This run uses the IHP SG13G2 PDK with a modified .lib file. The gates' delay, capacitance and power values were changed, so the results differ from those of the original IHP SG13G2. The other PDK files (.lef, .gds, wire RC) are unchanged.

**config.mk**
```make
export PLATFORM = ihp-sg13g2
export DESIGN_NAME = linear_classifier_engine_flat
export DESIGN_NICKNAME = d
export VERILOG_FILES = /design/src/rtl/lce_pkg.sv /design/src/rtl/lce_if.sv /design/src/rtl/lce_top2_argmax.sv /design/src/rtl/linear_classifier_engine.sv /design/src/flat_wrapper.sv
export SDC_FILE = /design/constraint.sdc
export NUM_CORES = 2
export LEC_CHECK = 0
export ABC_AREA = 1
export BUFFER_PORTS_ARGS = -buffer_cell sg13g2_buf_2
export CORE_ASPECT_RATIO = 1.75
export CORE_MARGIN = 20
export CORE_UTILIZATION = 59
export DETAILED_ROUTE_END_ITERATION = 7
export GPL_ROUTABILITY_DRIVEN = 1
export HOLD_SLACK_MARGIN = 0.1
export LIB_FILES = /design/modified/sg13g2_stdcell_typ_1p20V_25C.lib
export PLACE_DENSITY = 0.87
export SLEW_MARGIN = 20
export SYNTH_ARGS = -nofsm -noshare
export SYNTH_HDL_FRONTEND = slang
export SYNTH_SLANG_ARGS = --single-unit
export TNS_END_PERCENT = 100
```
**constraint.sdc**
```tcl
create_clock -name clk -period 10.05 [get_ports clk]
set_input_delay 0.5025 -clock clk [delete_from_list [all_inputs] [get_ports clk]]
set_output_delay 0.5025 -clock clk [all_outputs]
set_load 0.03 [all_outputs]
```
**src/rtl/lce_pkg.sv**
```systemverilog
// Shared state encoding and saturation helpers for the linear classifier engine.
package lce_pkg;

   typedef enum logic [1:0] {
      IDLE,
      RUN,
      DRAIN,
      ARGMAX
   } state_t;

   // Clamp x to the range of a bits-wide two's complement number.
   function automatic logic signed [63:0] sat_signed(input logic signed [63:0] x,
                                                      input int unsigned      bits);
      logic signed [63:0] max_v;
      logic signed [63:0] min_v;
      max_v = (64'sd1 <<< (bits - 1)) - 64'sd1;
      min_v = -(64'sd1 <<< (bits - 1));
      if (x > max_v) return max_v;
      if (x < min_v) return min_v;
      return x;
   endfunction

   // a - b clamped to [0, 2^bits - 1].
   function automatic logic [63:0] sat_unsigned_diff(input logic signed [63:0] a,
                                                      input logic signed [63:0] b,
                                                      input int unsigned      bits);
      logic signed [63:0] d;
      logic signed [63:0] max_v;
      d     = a - b;
      max_v = (64'sd1 <<< bits) - 64'sd1;
      if (d < 0) return '0;
      if (d > max_v) return max_v;
      return d;
   endfunction

endpackage

```
**src/rtl/lce_if.sv**
```systemverilog
// Feature stream bundle: valid/ready handshake carrying LANES cells per beat.
interface lce_if #(
   parameter int LANES      = 2,
   parameter int VALUE_BITS = 8
);
   logic                        feat_valid;
   logic                        feat_ready;
   logic [LANES*VALUE_BITS-1:0] feat_data;

   modport master (output feat_valid, output feat_data, input feat_ready);
   modport slave  (input feat_valid, input feat_data, output feat_ready);
endinterface

```
**src/rtl/lce_top2_argmax.sv**
```systemverilog
// Combinational top-2 search over the class scores; ties go to the lowest index.
module lce_top2_argmax
   import lce_pkg::*;
#(
   parameter int NUM_CLASSES = 4,
   parameter int ACC_BITS    = 24,
   parameter int CW          = 2
) (
   input  logic [NUM_CLASSES*ACC_BITS-1:0] scores_flat,
   output logic [CW-1:0]                   best,
   output logic [CW-1:0]                   second,
   output logic [ACC_BITS-1:0]             margin
);

   logic signed [ACC_BITS-1:0] cur_s;
   logic signed [ACC_BITS-1:0] best_s;
   logic signed [ACC_BITS-1:0] second_s;
   logic                       have_second;

   // NOTE: every variable gets a default before any branch so no path can infer a latch.
   always_comb begin
      best        = '0;
      second      = '0;
      margin      = '0;
      cur_s       = '0;
      have_second = 1'b0;
      best_s      = scores_flat[ACC_BITS-1:0];
      second_s    = '0;

      for (int c = 1; c < NUM_CLASSES; c++) begin
         cur_s = scores_flat[c*ACC_BITS +: ACC_BITS];
         if (cur_s > best_s) begin
            best_s = cur_s;
            best   = CW'(c);
         end
      end

      for (int c = 0; c < NUM_CLASSES; c++) begin
         cur_s = scores_flat[c*ACC_BITS +: ACC_BITS];
         if ((CW'(c) != best) && (!have_second || (cur_s > second_s))) begin
            second_s    = cur_s;
            second      = CW'(c);
            have_second = 1'b1;
         end
      end

      if (have_second)
         margin = ACC_BITS'(sat_unsigned_diff(64'(best_s), 64'(second_s), ACC_BITS));
   end

endmodule

```
**src/rtl/linear_classifier_engine.sv**
```systemverilog
// Streams feature beats against per-class weight ROMs, accumulates saturated
// scores on top of per-class biases and reports the top-2 classes and margin.
module linear_classifier_engine
   import lce_pkg::*;
#(
   parameter int  NUM_CLASSES = 4,
   parameter int  NUM_CELLS   = 1024,
   parameter int  LANES       = 2,
   parameter int  VALUE_BITS  = 8,
   parameter int  WEIGHT_BITS = 8,
   parameter int  ACC_BITS    = 24,
   localparam int BEATS       = NUM_CELLS / LANES,
   localparam int AW          = (BEATS > 1) ? $clog2(BEATS) : 1,
   localparam int CW          = (NUM_CLASSES > 1) ? $clog2(NUM_CLASSES) : 1
) (
   input  logic                                  clk,
   input  logic                                  rst,
   input  logic                                  start,
   input  logic                                  abort,
   input  logic [NUM_CLASSES*ACC_BITS-1:0]       bias_flat,
   lce_if.slave                                  feat,
   output logic [AW-1:0]                         w_addr,
   input  logic [NUM_CLASSES*LANES*WEIGHT_BITS-1:0] w_data,
   output logic                                  busy,
   output logic                                  result_valid,
   output logic [CW-1:0]                         best_class,
   output logic [CW-1:0]                         second_class,
   output logic [ACC_BITS-1:0]                   margin,
   output logic [NUM_CLASSES*ACC_BITS-1:0]       scores_flat
);

   localparam int BCW   = $clog2(BEATS + 1);
   localparam int PW    = VALUE_BITS + WEIGHT_BITS + 1;
   localparam int SUM_W = ACC_BITS + $clog2(LANES) + 1;

   state_t                      state;
   state_t                      state_nxt;
   logic [BCW-1:0]              beat_cnt;
   logic [LANES*VALUE_BITS-1:0] feat_q;
   logic                        pipe_valid;
   logic                        accept;
   logic                        load;
   logic                        latch;

   logic signed [ACC_BITS-1:0]     acc     [NUM_CLASSES];
   logic signed [ACC_BITS-1:0]     acc_nxt [NUM_CLASSES];
   logic [NUM_CLASSES*ACC_BITS-1:0] acc_flat;
   logic signed [PW-1:0]           prod;
   logic signed [SUM_W-1:0]        lane_sum;

   logic [CW-1:0]       top_best;
   logic [CW-1:0]       top_second;
   logic [ACC_BITS-1:0] top_margin;

   assign feat.feat_ready = (state == RUN) && (beat_cnt < BCW'(BEATS));
   assign accept          = feat.feat_valid && feat.feat_ready;
   assign busy            = (state != IDLE);

   always_ff @(posedge clk) begin
      if (rst) state <= IDLE;
      else     state <= state_nxt;
   end

   // abort outranks both the start in IDLE and the result latch in ARGMAX.
   always_comb begin
      state_nxt = state;
      load      = 1'b0;
      latch     = 1'b0;
      case (state)
         IDLE: begin
            if (start && !abort) begin
               state_nxt = RUN;
               load      = 1'b1;
            end
         end
         RUN: begin
            if (abort)                                          state_nxt = IDLE;
            else if (accept && (beat_cnt == BCW'(BEATS - 1)))   state_nxt = DRAIN;
         end
         DRAIN:   state_nxt = abort ? IDLE : ARGMAX;
         ARGMAX: begin
            state_nxt = IDLE;
            latch     = !abort;
         end
         default: state_nxt = IDLE;
      endcase
   end

   // Lane products are formed at full width and summed before the single clamp.
   always_comb begin
      acc_nxt  = '{default: '0};
      prod     = '0;
      lane_sum = '0;
      for (int c = 0; c < NUM_CLASSES; c++) begin
         lane_sum = '0;
         for (int i = 0; i < LANES; i++) begin
            prod = PW'($signed({1'b0, feat_q[i*VALUE_BITS +: VALUE_BITS]}))
                 * PW'($signed(w_data[(c*LANES+i)*WEIGHT_BITS +: WEIGHT_BITS]));
            lane_sum = lane_sum + SUM_W'(prod);
         end
         acc_nxt[c] = ACC_BITS'(sat_signed(64'(lane_sum) + 64'(acc[c]), ACC_BITS));
      end
   end

   always_comb begin
      acc_flat = '0;
      for (int c = 0; c < NUM_CLASSES; c++)
         acc_flat[c*ACC_BITS +: ACC_BITS] = acc[c];
   end

   lce_top2_argmax #(
      .NUM_CLASSES (NUM_CLASSES),
      .ACC_BITS    (ACC_BITS),
      .CW          (CW)
   ) u_argmax (
      .scores_flat (acc_flat),
      .best        (top_best),
      .second      (top_second),
      .margin      (top_margin)
   );

   // NOTE: sequential state uses non-blocking assignments so every register samples pre-edge values.
   always_ff @(posedge clk) begin
      if (rst) begin
         beat_cnt     <= '0;
         w_addr       <= '0;
         feat_q       <= '0;
         pipe_valid   <= 1'b0;
         // NOTE: acc is a small register bank, not a RAM, so it is cleared with the rest.
         for (int c = 0; c < NUM_CLASSES; c++) acc[c] <= '0;
         result_valid <= 1'b0;
         scores_flat  <= '0;
         best_class   <= '0;
         second_class <= '0;
         margin       <= '0;
      end else begin
         pipe_valid   <= accept && !abort;
         result_valid <= latch;
         if (accept) feat_q <= feat.feat_data;

         if (load) begin
            beat_cnt <= '0;
            w_addr   <= '0;
            for (int c = 0; c < NUM_CLASSES; c++)
               acc[c] <= bias_flat[c*ACC_BITS +: ACC_BITS];
         end else begin
            if (accept) begin
               beat_cnt <= beat_cnt + BCW'(1);
               if (w_addr != AW'(BEATS - 1)) w_addr <= w_addr + AW'(1);
            end
            if (pipe_valid)
               for (int c = 0; c < NUM_CLASSES; c++) acc[c] <= acc_nxt[c];
         end

         if (latch) begin
            scores_flat  <= acc_flat;
            best_class   <= top_best;
            second_class <= top_second;
            margin       <= top_margin;
         end
      end
   end

endmodule

```
**src/flat_wrapper.sv**
```systemverilog
// flat-port wrapper written by rule: the top's interface ports become plain ports
module linear_classifier_engine_flat import lce_pkg::*;
#(
   parameter int  NUM_CLASSES = 4,
   parameter int  NUM_CELLS   = 1024,
   parameter int  LANES       = 2,
   parameter int  VALUE_BITS  = 8,
   parameter int  WEIGHT_BITS = 8,
   parameter int  ACC_BITS    = 24,
   localparam int BEATS       = NUM_CELLS / LANES,
   localparam int AW          = (BEATS > 1) ? $clog2(BEATS) : 1,
   localparam int CW          = (NUM_CLASSES > 1) ? $clog2(NUM_CLASSES) : 1
)
  (clk, rst, start, abort, bias_flat, w_addr, w_data, busy, result_valid, best_class, second_class, margin, scores_flat, feat_feat_valid, feat_feat_data, feat_feat_ready);
  lce_if #(.LANES(LANES), .VALUE_BITS(VALUE_BITS)) feat_i ();
  input  logic clk;
  input  logic rst;
  input  logic start;
  input  logic abort;
  input  logic [NUM_CLASSES*ACC_BITS-1:0] bias_flat;
  output logic [AW-1:0] w_addr;
  input  logic [NUM_CLASSES*LANES*WEIGHT_BITS-1:0] w_data;
  output logic busy;
  output logic result_valid;
  output logic [CW-1:0] best_class;
  output logic [CW-1:0] second_class;
  output logic [ACC_BITS-1:0] margin;
  output logic [NUM_CLASSES*ACC_BITS-1:0] scores_flat;
  input wire logic [$bits(feat_i.feat_valid)-1:0] feat_feat_valid;
  input wire logic [$bits(feat_i.feat_data)-1:0] feat_feat_data;
  output wire logic [$bits(feat_i.feat_ready)-1:0] feat_feat_ready;
  assign feat_i.feat_valid = feat_feat_valid;
  assign feat_i.feat_data = feat_feat_data;
  assign feat_feat_ready = feat_i.feat_ready;
  linear_classifier_engine #(.NUM_CLASSES(NUM_CLASSES), .NUM_CELLS(NUM_CELLS), .LANES(LANES), .VALUE_BITS(VALUE_BITS), .WEIGHT_BITS(WEIGHT_BITS), .ACC_BITS(ACC_BITS)) u_core (.clk(clk), .rst(rst), .start(start), .abort(abort), .bias_flat(bias_flat), .feat(feat_i), .w_addr(w_addr), .w_data(w_data), .busy(busy), .result_valid(result_valid), .best_class(best_class), .second_class(second_class), .margin(margin), .scores_flat(scores_flat));
endmodule
```
**ihp-sg13g2_excerpts/config.mk**
```make
# From ihp-sg13g2/config.mk (excerpt)
# A value set with ?= is a default, which the design's own settings replace.
export DONT_USE_CELLS += \
sg13g2_lgcp_1 \
sg13g2_sighold \
sg13g2_slgcp_1 \
sg13g2_dfrbp_2
export CORE_MARGIN ?= 17.5
export PLACE_DENSITY ?= 0.65
export MIN_ROUTING_LAYER    ?= Metal2
export MAX_ROUTING_LAYER    ?= Metal5
```
**ihp-sg13g2_excerpts/tech.lef**
```lef
# From ihp-sg13g2/lef/sg13g2_tech.lef (excerpt)
LAYER Metal2
  TYPE ROUTING ;
  DIRECTION VERTICAL ;
  PITCH 0.48 ;
  WIDTH 0.20 ;
END Metal2
LAYER Metal3
  TYPE ROUTING ;
  DIRECTION HORIZONTAL ;
  PITCH 0.42 ;
  WIDTH 0.20 ;
END Metal3
LAYER Metal4
  TYPE ROUTING ;
  DIRECTION VERTICAL ;
  PITCH 0.48 ;
  WIDTH 0.20 ;
END Metal4
LAYER Metal5
  TYPE ROUTING ;
  DIRECTION HORIZONTAL ;
  PITCH 0.42 ;
  WIDTH 0.20 ;
END Metal5
# From ihp-sg13g2/lef/sg13g2_stdcell.lef (excerpt)
SITE CoreSite
  CLASS CORE ;
  SIZE 0.48 BY 3.78 ;
END CoreSite
```
**ihp-sg13g2_excerpts/setRC.tcl**
```tcl
# From ihp-sg13g2/setRC.tcl (excerpt)
# Resistance in kohm and capacitance in pF, per um of wire. Final timing uses extracted values instead.
set_layer_rc -layer Metal2 -resistance 2.53519E-03 -capacitance 1.69121E-04
set_layer_rc -layer Metal3 -resistance 1.54329E-03 -capacitance 1.82832E-04
set_layer_rc -layer Metal4 -resistance 6.31424E-04 -capacitance 1.66454E-04
set_layer_rc -layer Metal5 -resistance 6.84051E-04 -capacitance 8.57431E-05
set_wire_rc -signal -resistance 2.07259E-03 -capacitance 1.73072E-04
set_wire_rc -clock -resistance 2.48603E-03 -capacitance 1.44812E-04
```
**ihp-sg13g2_excerpts/modified/cells.lib**
```liberty
/* Modified .lib (not the original IHP SG13G2 values) */
/* Excerpt of the modified library that the flow read. Cells: for some kinds of gate, the type with
   the most instances after synthesis. Some cells of the worst setup path after layout are included.
   Delay tables are given for some arcs of that path, cut to the rows and columns near its slews and
   loads. Of an arc's conditions, only those that set its delay on the path are kept. Further tables
   are examples, with their first few index points only. Everything else is left out. */
/* /design/modified/sg13g2_stdcell_typ_1p20V_25C.lib (modified) */
library (sg13g2_stdcell_typ_1p20V_25C) {
  delay_model : table_lookup;
  capacitive_load_unit (1,pf);
  leakage_power_unit : "1pW";
  time_unit : "1ns";
  voltage_unit : "1V";
  input_threshold_pct_fall : 50;
  input_threshold_pct_rise : 50;
  nom_voltage : 1.2;
  output_threshold_pct_fall : 50;
  output_threshold_pct_rise : 50;
  slew_lower_threshold_pct_fall : 20;
  slew_lower_threshold_pct_rise : 20;
  slew_upper_threshold_pct_fall : 80;
  slew_upper_threshold_pct_rise : 80;
  power_lut_template (POWER_7x7ds1) {
    variable_1 : input_transition_time;
    variable_2 : total_output_net_capacitance;
  }
  lu_table_template (TIMING_DELAY_7x7ds1) {
    variable_1 : input_net_transition;
    variable_2 : total_output_net_capacitance;
  }
  power_lut_template (passive_POWER_7x1ds1) {
    variable_1 : input_transition_time;
  }
  cell (sg13g2_a21oi_1) {
    area : 9.072;
    cell_leakage_power : 109.898;
    pin (Y) {
      direction : "output";
      function : "!((A1*A2)+B1)";
      timing () {
        related_pin : "A1";
        timing_sense : negative_unate;
        timing_type : combinational;
        cell_rise (TIMING_DELAY_7x7ds1) {
          index_1 ("0.0186, 0.0966, 0.174");
          index_2 ("0.001, 0.0234, 0.039");
          values ( \
            "0.0591069, 0.225166, 0.338607", \
            "0.0915362, 0.266064, 0.38004", \
            "0.109288, 0.30045, 0.415876" \
          );
        }
      }
    }
    pin (A1) {
      direction : "input";
      capacitance : 0.00331531;
      rise_capacitance : 0.00328451;
      fall_capacitance : 0.00334611;
    }
    pin (A2) {
      direction : "input";
      capacitance : 0.00335444;
      rise_capacitance : 0.0034054;
      fall_capacitance : 0.00330348;
    }
    pin (B1) {
      direction : "input";
      capacitance : 0.00316612;
      rise_capacitance : 0.00324368;
      fall_capacitance : 0.00308857;
    }
  }
  cell (sg13g2_and2_1) {
    area : 9.072;
    cell_leakage_power : 216.048;
    pin (X) {
      direction : "output";
      function : "(A*B)";
      timing () {
        related_pin : "A";
        timing_sense : positive_unate;
        timing_type : combinational;
        cell_rise (TIMING_DELAY_7x7ds1) {
          index_1 ("0.0186, 0.0966, 0.174");
          index_2 ("0.001, 0.0234, 0.039");
          values ( \
            "0.0662975, 0.135082, 0.178785", \
            "0.0984872, 0.168245, 0.211872", \
            "0.119611, 0.190195, 0.234048" \
          );
        }
      }
    }
    pin (A) {
      direction : "input";
      capacitance : 0.00216118;
      rise_capacitance : 0.00216271;
      fall_capacitance : 0.00215963;
    }
    pin (B) {
      direction : "input";
      capacitance : 0.0021557;
      rise_capacitance : 0.00220107;
      fall_capacitance : 0.00211033;
    }
  }
  cell (sg13g2_buf_1) {
    area : 7.2576;
    cell_leakage_power : 81.6346;
    pin (X) {
      direction : "output";
      function : "A";
    }
    pin (A) {
      direction : "input";
      capacitance : 0.00255763;
      rise_capacitance : 0.00259078;
      fall_capacitance : 0.00252448;
    }
  }
  cell (sg13g2_buf_4) {
    area : 14.5152;
    pin (X) {
      direction : "output";
      function : "A";
      timing () {
        related_pin : "A";
        timing_sense : positive_unate;
        timing_type : combinational;
        cell_rise (TIMING_DELAY_7x7ds1) {
          index_1 ("0.0966, 0.174");
          index_2 ("0.001, 0.0936");
          values ( \
            "0.163215, 0.274563", \
            "0.206, 0.320934" \
          );
        }
      }
    }
    pin (A) {
      direction : "input";
      capacitance : 0.00418343;
      rise_capacitance : 0.0043609;
      fall_capacitance : 0.00400597;
    }
  }
  cell (sg13g2_dfrbpq_1) {
    area : 48.9888;
    cell_leakage_power : 668.776;
    pin (Q) {
      direction : "output";
      function : "IQ";
      timing () {
        related_pin : "CLK";
        timing_sense : non_unate;
        timing_type : rising_edge;
        cell_fall (TIMING_DELAY_7x7ds1) {
          index_1 ("0.0186, 0.0966");
          index_2 ("0.039, 0.0648, 0.108");
          values ( \
            "0.233982, 0.288825, 0.380595", \
            "0.270339, 0.325153, 0.416778" \
          );
        }
      }
    }
    pin (CLK) {
      direction : "input";
      capacitance : 0.00235423;
      rise_capacitance : 0.00252395;
      fall_capacitance : 0.00215622;
      internal_power () {
        rise_power (passive_POWER_7x1ds1) {
          index_1 ("0.0186, 0.0966");
          values ( \
            "0.0119305, 0.0115133" \
          );
        }
      }
    }
    pin (D) {
      direction : "input";
      capacitance : 0.00120668;
      rise_capacitance : 0.0011981;
      fall_capacitance : 0.00121526;
    }
    pin (RESET_B) {
      direction : "input";
      capacitance : 0.00432366;
      rise_capacitance : 0.0043321;
      fall_capacitance : 0.00431662;
    }
    ff (IQ,IQN) {
      clear : "RESET_B'";
      clocked_on : "CLK";
      next_state : "D";
    }
  }
  cell (sg13g2_inv_1) {
    area : 5.4432;
    cell_leakage_power : 83.7943;
    pin (Y) {
      direction : "output";
      function : "!(A)";
    }
    pin (A) {
      direction : "input";
      capacitance : 0.0030395;
      rise_capacitance : 0.00309435;
      fall_capacitance : 0.00298465;
    }
  }
  cell (sg13g2_inv_2) {
    area : 7.2576;
    pin (Y) {
      direction : "output";
      function : "!(A)";
      timing () {
        related_pin : "A";
        timing_sense : negative_unate;
        timing_type : combinational;
        cell_rise (TIMING_DELAY_7x7ds1) {
          index_1 ("0.0186, 0.0966, 0.174, 0.3294");
          index_2 ("0.0468, 0.078");
          values ( \
            "0.0986335, 0.149232", \
            "0.148258, 0.200885", \
            "0.187323, 0.246266", \
            "0.248142, 0.322401" \
          );
        }
      }
    }
    pin (A) {
      direction : "input";
      capacitance : 0.00601537;
      rise_capacitance : 0.00612298;
      fall_capacitance : 0.00590775;
    }
  }
  cell (sg13g2_nand2_1) {
    area : 7.2576;
    cell_leakage_power : 112.931;
    pin (Y) {
      direction : "output";
      function : "!(A*B)";
      timing () {
        related_pin : "A";
        timing_sense : negative_unate;
        timing_type : combinational;
        cell_fall (TIMING_DELAY_7x7ds1) {
          index_1 ("0.0186, 0.0966, 0.174");
          index_2 ("0.001, 0.0234");
          values ( \
            "0.0404001, 0.16635", \
            "0.0709278, 0.221903", \
            "0.0881354, 0.269605" \
          );
        }
      }
    }
    pin (A) {
      direction : "input";
      capacitance : 0.00297251;
      rise_capacitance : 0.00301547;
      fall_capacitance : 0.00292955;
    }
    pin (B) {
      direction : "input";
      capacitance : 0.00306746;
      rise_capacitance : 0.00318891;
      fall_capacitance : 0.00294601;
    }
  }
  cell (sg13g2_nor2_1) {
    area : 7.2576;
    cell_leakage_power : 97.0205;
    pin (Y) {
      direction : "output";
      function : "!(A+B)";
      internal_power () {
        related_pin : "B";
        rise_power (POWER_7x7ds1) {
          index_1 ("0.0186, 0.0966");
          index_2 ("0.001, 0.0234");
          values ( \
            "0.00266232, 0.00316028", \
            "0.00256289, 0.00285839" \
          );
        }
      }
    }
    pin (A) {
      direction : "input";
      capacitance : 0.00304068;
      rise_capacitance : 0.00301218;
      fall_capacitance : 0.00306918;
    }
    pin (B) {
      direction : "input";
      capacitance : 0.00291906;
      rise_capacitance : 0.00299277;
      fall_capacitance : 0.00284534;
    }
  }
  cell (sg13g2_nor2b_2) {
    area : 12.7008;
    pin (Y) {
      direction : "output";
      function : "!(A+!B_N)";
      timing () {
        related_pin : "A";
        timing_sense : negative_unate;
        timing_type : combinational;
        cell_rise (TIMING_DELAY_7x7ds1) {
          index_1 ("0.0186, 0.0966, 0.174");
          index_2 ("0.001, 0.0468");
          values ( \
            "0.0242703, 0.131865", \
            "0.0405312, 0.159772", \
            "0.0487455, 0.186299" \
          );
        }
      }
    }
    pin (A) {
      direction : "input";
      capacitance : 0.00567165;
      rise_capacitance : 0.00582798;
      fall_capacitance : 0.00551533;
    }
    pin (B_N) {
      direction : "input";
      capacitance : 0.00268047;
      rise_capacitance : 0.00272502;
      fall_capacitance : 0.00263592;
    }
  }
  cell (sg13g2_o21ai_1) {
    area : 9.072;
    cell_leakage_power : 144.37;
    pin (Y) {
      direction : "output";
      function : "!((A1+A2)*B1)";
      timing () {
        related_pin : "A1";
        timing_sense : negative_unate;
        timing_type : combinational;
        cell_rise (TIMING_DELAY_7x7ds1) {
          index_1 ("0.0186, 0.0966");
          index_2 ("0.001, 0.0234, 0.039");
          values ( \
            "0.098257, 0.328732, 0.486546", \
            "0.140162, 0.376367, 0.534598" \
          );
        }
      }
    }
    pin (A1) {
      direction : "input";
      capacitance : 0.00316926;
      rise_capacitance : 0.00325633;
      fall_capacitance : 0.00308218;
    }
    pin (A2) {
      direction : "input";
      capacitance : 0.00314016;
      rise_capacitance : 0.00331589;
      fall_capacitance : 0.00296444;
    }
    pin (B1) {
      direction : "input";
      capacitance : 0.00301705;
      rise_capacitance : 0.00310164;
      fall_capacitance : 0.00293246;
    }
  }
  cell (sg13g2_or2_1) {
    area : 9.072;
    cell_leakage_power : 121.789;
    pin (X) {
      direction : "output";
      function : "(A+B)";
      timing () {
        related_pin : "A";
        timing_sense : positive_unate;
        timing_type : combinational;
        cell_rise (TIMING_DELAY_7x7ds1) {
          index_1 ("0.0186, 0.0966, 0.174");
          index_2 ("0.001, 0.0234");
          values ( \
            "0.0670764, 0.145586", \
            "0.111301, 0.190433", \
            "0.139821, 0.219988" \
          );
        }
      }
    }
    pin (A) {
      direction : "input";
      capacitance : 0.00291312;
      rise_capacitance : 0.00290197;
      fall_capacitance : 0.00292426;
    }
    pin (B) {
      direction : "input";
      capacitance : 0.0027106;
      rise_capacitance : 0.00277177;
      fall_capacitance : 0.00264942;
    }
  }
  cell (sg13g2_tiehi) {
    area : 7.2576;
    cell_leakage_power : 42.9689;
    pin (L_HI) {
      direction : "output";
      function : "1";
    }
  }
  cell (sg13g2_xnor2_1) {
    area : 14.5152;
    cell_leakage_power : 262.935;
    pin (Y) {
      direction : "output";
      function : "!(A^B)";
      timing () {
        related_pin : "B";
        timing_sense : positive_unate;
        timing_type : combinational;
        when : "A";
        cell_fall (TIMING_DELAY_7x7ds1) {
          index_1 ("0.0186, 0.0966");
          index_2 ("0.001, 0.0234");
          values ( \
            "0.0661847, 0.150135", \
            "0.0956414, 0.181811" \
          );
        }
      }
      internal_power () {
        related_pin : "B";
        rise_power (POWER_7x7ds1) {
          index_1 ("0.0186, 0.0966");
          index_2 ("0.001, 0.0234");
          values ( \
            "0.0108979, 0.0108526", \
            "0.0104359, 0.0106519" \
          );
        }
      }
    }
    pin (A) {
      direction : "input";
      capacitance : 0.00680237;
      rise_capacitance : 0.00684253;
      fall_capacitance : 0.00676221;
    }
    pin (B) {
      direction : "input";
      capacitance : 0.00615686;
      rise_capacitance : 0.00618263;
      fall_capacitance : 0.00613108;
    }
  }
}
```
(results with the modified .lib)
Word-level counts from Yosys, hierarchy flattened. Memories as Yosys holds them, arrays and structs flattened. Index checks and enable logic that the tools add are counted.

Flip-flop bits (word level): 163. Memory bits (writable): 96. Bits of input ports: 181. Output and inout port bits: 136. Word-level logic and storage cells: 166. Memories: 1.

Add/sub/neg operators: 11. Multipliers: 8. Order comparisons: 17. Eq/ne operators: 10. Muxes and demuxes: 80. Bitwise operators: 8. Reductions and logical operators: 21.

Memories: u_core.acc (depth 4, bits a word 24, rd ports 4, clocked after memory_dff 0, write ports 4, line linear_classifier_engine.sv:45) `logic signed [ACC_BITS-1:0] acc [NUM_CLASSES];`.

Operator list (number): $mux W24 (36); $gt A24 B24 Y1 (6); $mul A9 B8 Y17 (8); $add A18 B24 Y25 (4); $gt A25 B24 Y1 const B (4); $lt A25 B24 Y1 const B (4); $add A17 B17 Y18 (4); $mux W1 (35); $gt A25 B25 Y1 const B (1); $lt A25 B1 Y1 const B (1); $sub A24 B24 Y25 (1); $mux W2 (8); $add A10 B1 Y10 const B (1); $eq A10 B9 Y1 const B (1); $lt A10 B10 Y1 const B (1); $add A9 B1 Y9 const B (1); $ne A9 B9 Y1 const B (1); $logic_and A1 B1 Y1 (8); $or A1 B1 Y1 (8); $pmux W2 S4 (1); $eq A2 B2 Y1 const B (2); $logic_not A1 Y1 (4); $ne A2 B2 Y1 const A (2); $reduce_and A2 Y1 (2); 8 further kinds (11).

Logic depth before layout (Yosys ltp). An unclocked memory read counts as a cell.

Word-level depth: 30. Depth in mapped cells: 136. Gate-level depth less buffers: 125.

Hierarchy. A second synthesis with hierarchy kept.

Cell total of the unflattened synthesis: 8496. Area total of the unflattened synthesis: 90272.4 um^2.

Modules (own cells, without submodules): linear_classifier_engine (times used 1, cells an instance 6987, area each 76940.5 um^2, seq. area each 12688.1 um^2); lce_top2_argmax (times used 1, cells an instance 1509, area each 13332.0 um^2, seq. area each 0.0 um^2).

Worst setup path after synthesis. Ideal clock, no wire load.

Path kind: reg2reg. Start: memory u_core.acc[0][20]. End: register u_core.margin[23]. Library setup time: 0.118 ns. Data arrival time: 7.597 ns. Required time: 9.932 ns. Path slack: 2.334 ns. Cell stages (with the launch flop): 99. Buffers on the path: 20. Period minus slack after synthesis: 7.716 ns. Path through: dfrbpq_1 buf_16 inv_8 a22oi_1 nand2_2 nor2b_2 nand2_2 nor2b_1 nor2b_2 nor3_2 buf_8 nor2_2 buf_16 buf_16 nor2_1 a21oi_2 xnor2_1 nand2_2 [... 63 more ...] a21oi_2 and2_1 buf_4 nand2b_1 nor2_1 nor2b_2 nor2b_2 nor2b_2 nor2b_2 nor2b_2 nor2_2 nor3_2 nor2_2 nor2_1 nor2_1 nor2b_2 nor2_1 nor2_1.

RTL lines: start, declared (line linear_classifier_engine.sv:45); end signal, assigned (line linear_classifier_engine.sv:159) `margin <= top_margin;`; end, declared (line linear_classifier_engine.sv:28) `output logic [ACC_BITS-1:0] margin,`.

Cells and area after synthesis, for the excerpt's cell types.
Instances and area: nor2_1 (number 2349, total area 17048.1 um^2); xnor2_1 (number 935, total area 13571.7 um^2); inv_1 (number 755, total area 4109.6 um^2); a21oi_1 (number 531, total area 4817.2 um^2); dfrbpq_1 (number 259, total area 12688.1 um^2); buf_1 (number 221, total area 1603.9 um^2); nand2_1 (number 217, total area 1574.9 um^2); and2_1 (number 69, total area 626.0 um^2); nor2b_2 (number 66, total area 838.3 um^2); buf_4 (number 41, total area 595.1 um^2); inv_2 (number 35, total area 254.0 um^2); o21ai_1 (number 31, total area 281.2 um^2); or2_1 (number 3, total area 27.2 um^2); tiehi (number 1, total area 7.3 um^2); other types (23) (number 1558, total area 18276.3 um^2); total (number 7071, total area 76319.0 um^2).

Slew, load and delay along the final worst setup path. With extracted wires. A load is pins plus wire; the timer also models wire resistance, so a delay can differ from the table's value at that load.

Path kind: reg2reg. Launch clock arrival: 0.4672 ns.

Arcs: dfrbpq_1 (timing arc CLK->Q, edge in and out rise->fall, wire delay to the input 0.0000 ns, slew at the input 0.0450 ns, output load 0.0510 pF, arc delay 0.2712 ns); inv_2 (timing arc A->Y, edge in and out fall->rise, wire delay to the input 0.0011 ns, slew at the input 0.1545 ns, output load 0.0502 pF, arc delay 0.1831 ns); nor2_1 (timing arc B->Y, edge in and out rise->fall, wire delay to the input 0.0008 ns, slew at the input 0.1475 ns, output load 0.0074 pF, arc delay 0.0607 ns); nor2_1 (timing arc B->Y, edge in and out fall->rise, wire delay to the input 0.0000 ns, slew at the input 0.0515 ns, output load 0.0116 pF, arc delay 0.0872 ns); nand2_1 (timing arc A->Y, edge in and out rise->fall, wire delay to the input 0.0001 ns, slew at the input 0.0901 ns, output load 0.0041 pF, arc delay 0.0893 ns); nor4_1 (timing arc B->Y, edge in and out fall->rise, wire delay to the input 0.0000 ns, slew at the input 0.0636 ns, output load 0.0050 pF, arc delay 0.1372 ns); nor2b_2 (timing arc B_N->Y, edge in and out rise->rise, wire delay to the input 0.0000 ns, slew at the input 0.1249 ns, output load 0.0087 pF, arc delay 0.1175 ns); nor2b_2 (timing arc A->Y, edge in and out rise->fall, wire delay to the input 0.0001 ns, slew at the input 0.0429 ns, output load 0.0077 pF, arc delay 0.0280 ns); nor2b_2 (timing arc A->Y, edge in and out fall->rise, wire delay to the input 0.0001 ns, slew at the input 0.0234 ns, output load 0.0106 pF, arc delay 0.0479 ns); nor3_2 (timing arc B->Y, edge in and out rise->fall, wire delay to the input 0.0001 ns, slew at the input 0.0475 ns, output load 0.0332 pF, arc delay 0.0615 ns); nor2_2 (timing arc B->Y, edge in and out fall->rise, wire delay to the input 0.0010 ns, slew at the input 0.0617 ns, output load 0.0449 pF, arc delay 0.1431 ns); buf_4 (timing arc A->X, edge in and out rise->rise, wire delay to the input 0.0003 ns, slew at the input 0.1563 ns, output load 0.0458 pF, arc delay 0.2511 ns); [... 74 more ...]; nor2b_2 (timing arc A->Y, edge in and out rise->fall, wire delay to the input 0.0001 ns, slew at the input 0.0372 ns, output load 0.0154 pF, arc delay 0.0349 ns); nor2b_2 (timing arc A->Y, edge in and out fall->rise, wire delay to the input 0.0002 ns, slew at the input 0.0322 ns, output load 0.0073 pF, arc delay 0.0421 ns); nor2b_2 (timing arc A->Y, edge in and out rise->fall, wire delay to the input 0.0001 ns, slew at the input 0.0384 ns, output load 0.0149 pF, arc delay 0.0347 ns); nor2b_2 (timing arc A->Y, edge in and out fall->rise, wire delay to the input 0.0002 ns, slew at the input 0.0317 ns, output load 0.0073 pF, arc delay 0.0422 ns); nor2b_2 (timing arc A->Y, edge in and out rise->fall, wire delay to the input 0.0001 ns, slew at the input 0.0385 ns, output load 0.0159 pF, arc delay 0.0358 ns); nor2b_2 (timing arc A->Y, edge in and out fall->rise, wire delay to the input 0.0002 ns, slew at the input 0.0329 ns, output load 0.0083 pF, arc delay 0.0447 ns); nor2_2 (timing arc B->Y, edge in and out rise->fall, wire delay to the input 0.0001 ns, slew at the input 0.0414 ns, output load 0.0132 pF, arc delay 0.0344 ns); nor3_2 (timing arc C->Y, edge in and out fall->rise, wire delay to the input 0.0001 ns, slew at the input 0.0361 ns, output load 0.0087 pF, arc delay 0.0684 ns); nor2_2 (timing arc B->Y, edge in and out rise->fall, wire delay to the input 0.0001 ns, slew at the input 0.0801 ns, output load 0.0117 pF, arc delay 0.0439 ns); xnor2_1 (timing arc B->Y, edge in and out fall->fall, wire delay to the input 0.0002 ns, slew at the input 0.0347 ns, output load 0.0047 pF, arc delay 0.0862 ns); nor2_1 (timing arc B->Y, edge in and out fall->rise, wire delay to the input 0.0000 ns, slew at the input 0.0507 ns, output load 0.0064 pF, arc delay 0.0615 ns); nor2_2 (timing arc B->Y, edge in and out rise->fall, wire delay to the input 0.0000 ns, slew at the input 0.0774 ns, output load 0.0028 pF, arc delay 0.0295 ns).

Data arrival time: 9.8844 ns. Required time: 10.3933 ns. Path slack: 0.5090 ns.

(results with the modified .lib)
==> impl_metrics.py <==
metrics = {
    "finish": {
        "drive_above_1_share_pct": 10.0,
        "final_cell_mix": "nor2_1, xnor2_1, inv_1",
        "final_common_cell": "nor2_1",
        "finalInstanceArea_um2": 81100,
        "nets": 7805,
        "n_fill_cell": 7284,
        "areaGrowthSynthToFinish_pct": 6.22,
        "diodes": 0,
    },
    "power_and_ir_drop": {
        "clkPwrFrac_pct": 13.5,
        "leakage_nw": 2850,
        "finalPower_mw": 6.78,
        "switchingPower_mw": 2.72,
        "seqPwrFrac_pct": 24.0,
        "ir_drop_mv": 2.03,
        "comb_power_share_pct": 62.5,
        "p_int_mw": 4.05,
        "power_density_nw_per_um2": 83.6,
        "swShare_pct": 40.2,
    },
    "routing": {
        "wl_per_cell_um": 26.1,
        "drc": 0,
        "ant_nets": 0,
        "viasPerCell": 6.07,
        "via_count": 46300,
        "dr.pass1.iters": 5,
        "drt_iter0_markers": 3899,
        "wirelength_mm": 199,
    },
    "yosys": {
        "synth_cell_type_count": 37,
        "synthXorXnorAreaFrac_pct": 21.4,
        "yosys.area_share.simple_pct": 39.6,
        "synth_flop_cell": "dfrbpq_1",
        "synth_cells": 7071,
        "avgSynthCellArea_um2": 10.8,
        "synth_seq_area_share_pct": 16.6,
        "syn_area_um2": 76300,
        "synth_compound_area_share_pct": 10.1,
        "synth.area.mux_share_pct": 0,
        "synth_comb_area_leader": "simple AND/OR/NAND/NOR gates",
        "ys_ff_latch": 259,
        "ys_warn_count": 1,
    },
    "critical_path": {
        "critical_path_arrival_ns": 9.88,
        "required_ns": 10.39,
        "crit_fanout": 8,
        "cp-end-kind": "flop",
        "criticalPathCategory": "reg2reg",
        "cp_slowest_cell": "buf_1",
        "startpoint_type": "flop",
        "cp_slowest_stage_delay_ns": 0.33,
        "crit_top_cell": "nor2b_2",
    },
    "sta": {
        "worst_slew_margin_rel_pct": 60.4,
        "drv_slew": 0,
        "clock.fmax_ghz": 0.105,
        "finalCritPeriodShare_pct": 94.9,
        "finalSetupTns_ns": 0,
        "worst_hold_slack_ns": 0.220,
        "setup_violations": 0,
        "worst_slack_ns": 0.509,
        "drv_fanout": 0,
        "worst_pin_slew_ns": 0.994,
        "finalHoldViolCount": 0,
        "fin_skew_ns": 0.0325,
        "min_period_ns": 9.54,
    },
    "clocking": {
        "cts_sinks": 259,
        "cts_buffers": 42,
        "clk_path_buf_depth": 3,
        "cts_tree": "done",
        "cts_root_buf": "buf_16",
        "path_clk_slew_ns": 0.04,
        "cts_htree_levels": 3,
        "clkLatencyLatePin_ns": 0.48,
    },
    "placed_design": {
        "port_buffers": 316,
        "placed_area_um2": 78600,
        "dp.final_hpwl_mm": 171,
        "gp_congestion": 0.631,
        "dpl_worst_slack_ns": 0.120,
    },
    "die": {
        "coreArea_um2": 128000,
        "tap_cells": 0,
        "dieArea_um2": 161000,
        "dieHeight_um": 516,
        "die_w_um": 312,
        "rows": 125,
        "pin_count": 317,
        "start_util_pct": 59.5,
    },
    "global_route": {
        "grt_pass1_vias": 42200,
        "grt_max_degree": 9,
        "antenna_found_initial": 1,
        "grt_overflow": 0,
        "grt_pass1_wl_mm": 294,
        "grt_usage_pct": 15.6,
    },
    "run": {
        "drv_cap": 0,
    },
    "run_status": {
        "status": "complete, no violations",
    },
    "hold_path": {
        "hold_path.class": "in2reg",
    },
}
final cells by class:
type	count	area (um^2)	share of cell area, %
Clock buffer	49	2220	2.74
Clock inverter	1	10.9	0.0134
Inverter	827	4860	6.00
Multi-Input combinational cell	5640	54300	66.9
Sequential cell	259	12700	15.7
Tie cell	259	1880	2.32
Timing Repair Buffer	595	5130	6.32
cell families after synthesis:
group                     after synthesis
xor gates and xnor gates             1123
and+or+nand+nor                      3749
AOI/OAI and AO/OA                     768
other                                   1
DFF                                   259
buffers and inverters                1171
worst paths after layout:
kind | from | to | slack (ns) | depth (start not counted)
max reg2reg | u_core.acc[1][7] | u_core.margin[21] | 0.51 | 97
min reg2reg | u_core.scores_flat[19] | u_core.scores_flat[19] | 0.28 | 2
min | feat_feat_data[3] | u_core.feat_q[3] | 0.22 | 3
max | u_core.acc[1][7] | u_core.margin[21] | 0.51 | 97
registers in the layout, summed over array words and instances, names as in the netlist, 2 cells and up:
| name | count |
|---|---|
| u_core.acc | 96 |
| u_core.margin | 24 |
| u_core.w_addr | 9 |
| u_core.second_class | 2 |
| u_core.scores_flat | 96 |
| u_core.best_class | 2 |
| u_core.feat_q | 16 |
| u_core.state | 2 |
| u_core.beat_cnt | 10 |
layer usage:
layer,vias to the layer above,wire [um],GRT usage [%]
Metal5,-,473,0
Metal4,98,31300,4.41
Metal3,2988,76700,21.7
Metal2,20300,90400,38.5
Metal1,22900,-,-
stage by stage:
stage | instances | util [%]
6_report | 7630 | 63.2
5_1_grt | 7630 | 63.2
4_1_cts | 7620 | 62.9
3_5_place_dp | 7570 | 61.2
3_3_place_gp | 7570 | 61.2
2_1_floorplan | 7329 | -
power groups by stage:
stage / Sequential (mW) / Combinational (mW) / Clock (mW)
after detailed placement: 1.64 / 4.09 / 0
after floorplan: 1.58 / 3.64 / 0
final: 1.63 / 4.24 / 0.915
after global placement: 1.64 / 3.99 / 0
after CTS: 1.62 / 4.11 / 0.914
after global routing: 1.63 / 4.54 / 0.955
cell usage after synthesis (2+ instances only):
| library cell | instances | area share, % |
|---|---|---|
| and3_1 | 5 | 0.083 |
| buf_16 | 25 | 1.5 |
| nor2_1 | 2349 | 22 |
| a221oi_1 | 39 | 0.74 |
| xnor2_1 | 935 | 18 |
| a22oi_1 | 100 | 1.4 |
| nand2_2 | 24 | 0.34 |
| buf_1 | 221 | 2.1 |
| dfrbpq_1 | 259 | 17 |
| nor3_1 | 395 | 4.7 |
| or2_1 | 3 | 0.036 |
| a21oi_2 | 65 | 1.2 |
| nand4_1 | 2 | 0.029 |
| inv_4 | 24 | 0.34 |
| buf_4 | 41 | 0.78 |
| inv_2 | 35 | 0.33 |
| nor2b_2 | 66 | 1.1 |
| buf_2 | 11 | 0.13 |
| nor4_2 | 5 | 0.14 |
| o21ai_1 | 31 | 0.37 |
| xor2_1 | 188 | 3.6 |
| nor2_2 | 96 | 1.4 |
| nand2b_1 | 15 | 0.18 |
| a21o_1 | 2 | 0.033 |
| inv_1 | 755 | 5.4 |
| inv_8 | 13 | 0.31 |
| nand3_1 | 7 | 0.083 |
| nor3_2 | 21 | 0.45 |
| nand2b_2 | 5 | 0.095 |
| nand2_1 | 217 | 2.1 |
| nor2b_1 | 389 | 4.6 |
| buf_8 | 46 | 1.4 |
| a21oi_1 | 531 | 6.3 |
| and2_1 | 69 | 0.82 |
| nor4_1 | 80 | 1.1 |
what timing repair did:
| action | in CTS | in global routing |
|---|---|---|
| resized for setup | 0 | 48 |
| hold buffers | 0 | 0 |
| setup buffers | 0 | 10 |
| setup endpoints to repair | 0 | 20 |
worst max-delay path, delay by kind of cell, from the launching register on:
kind                   cells  cell delay [ns]
AO/OA/AOI/OAI              3             0.47
XOR/XNOR                   3             0.32
buffers and inverters     15             2.53
flip-flops                 1             0.27
AND/OR/NAND/NOR           76             5.76
(Power assumes the default switching activity.)
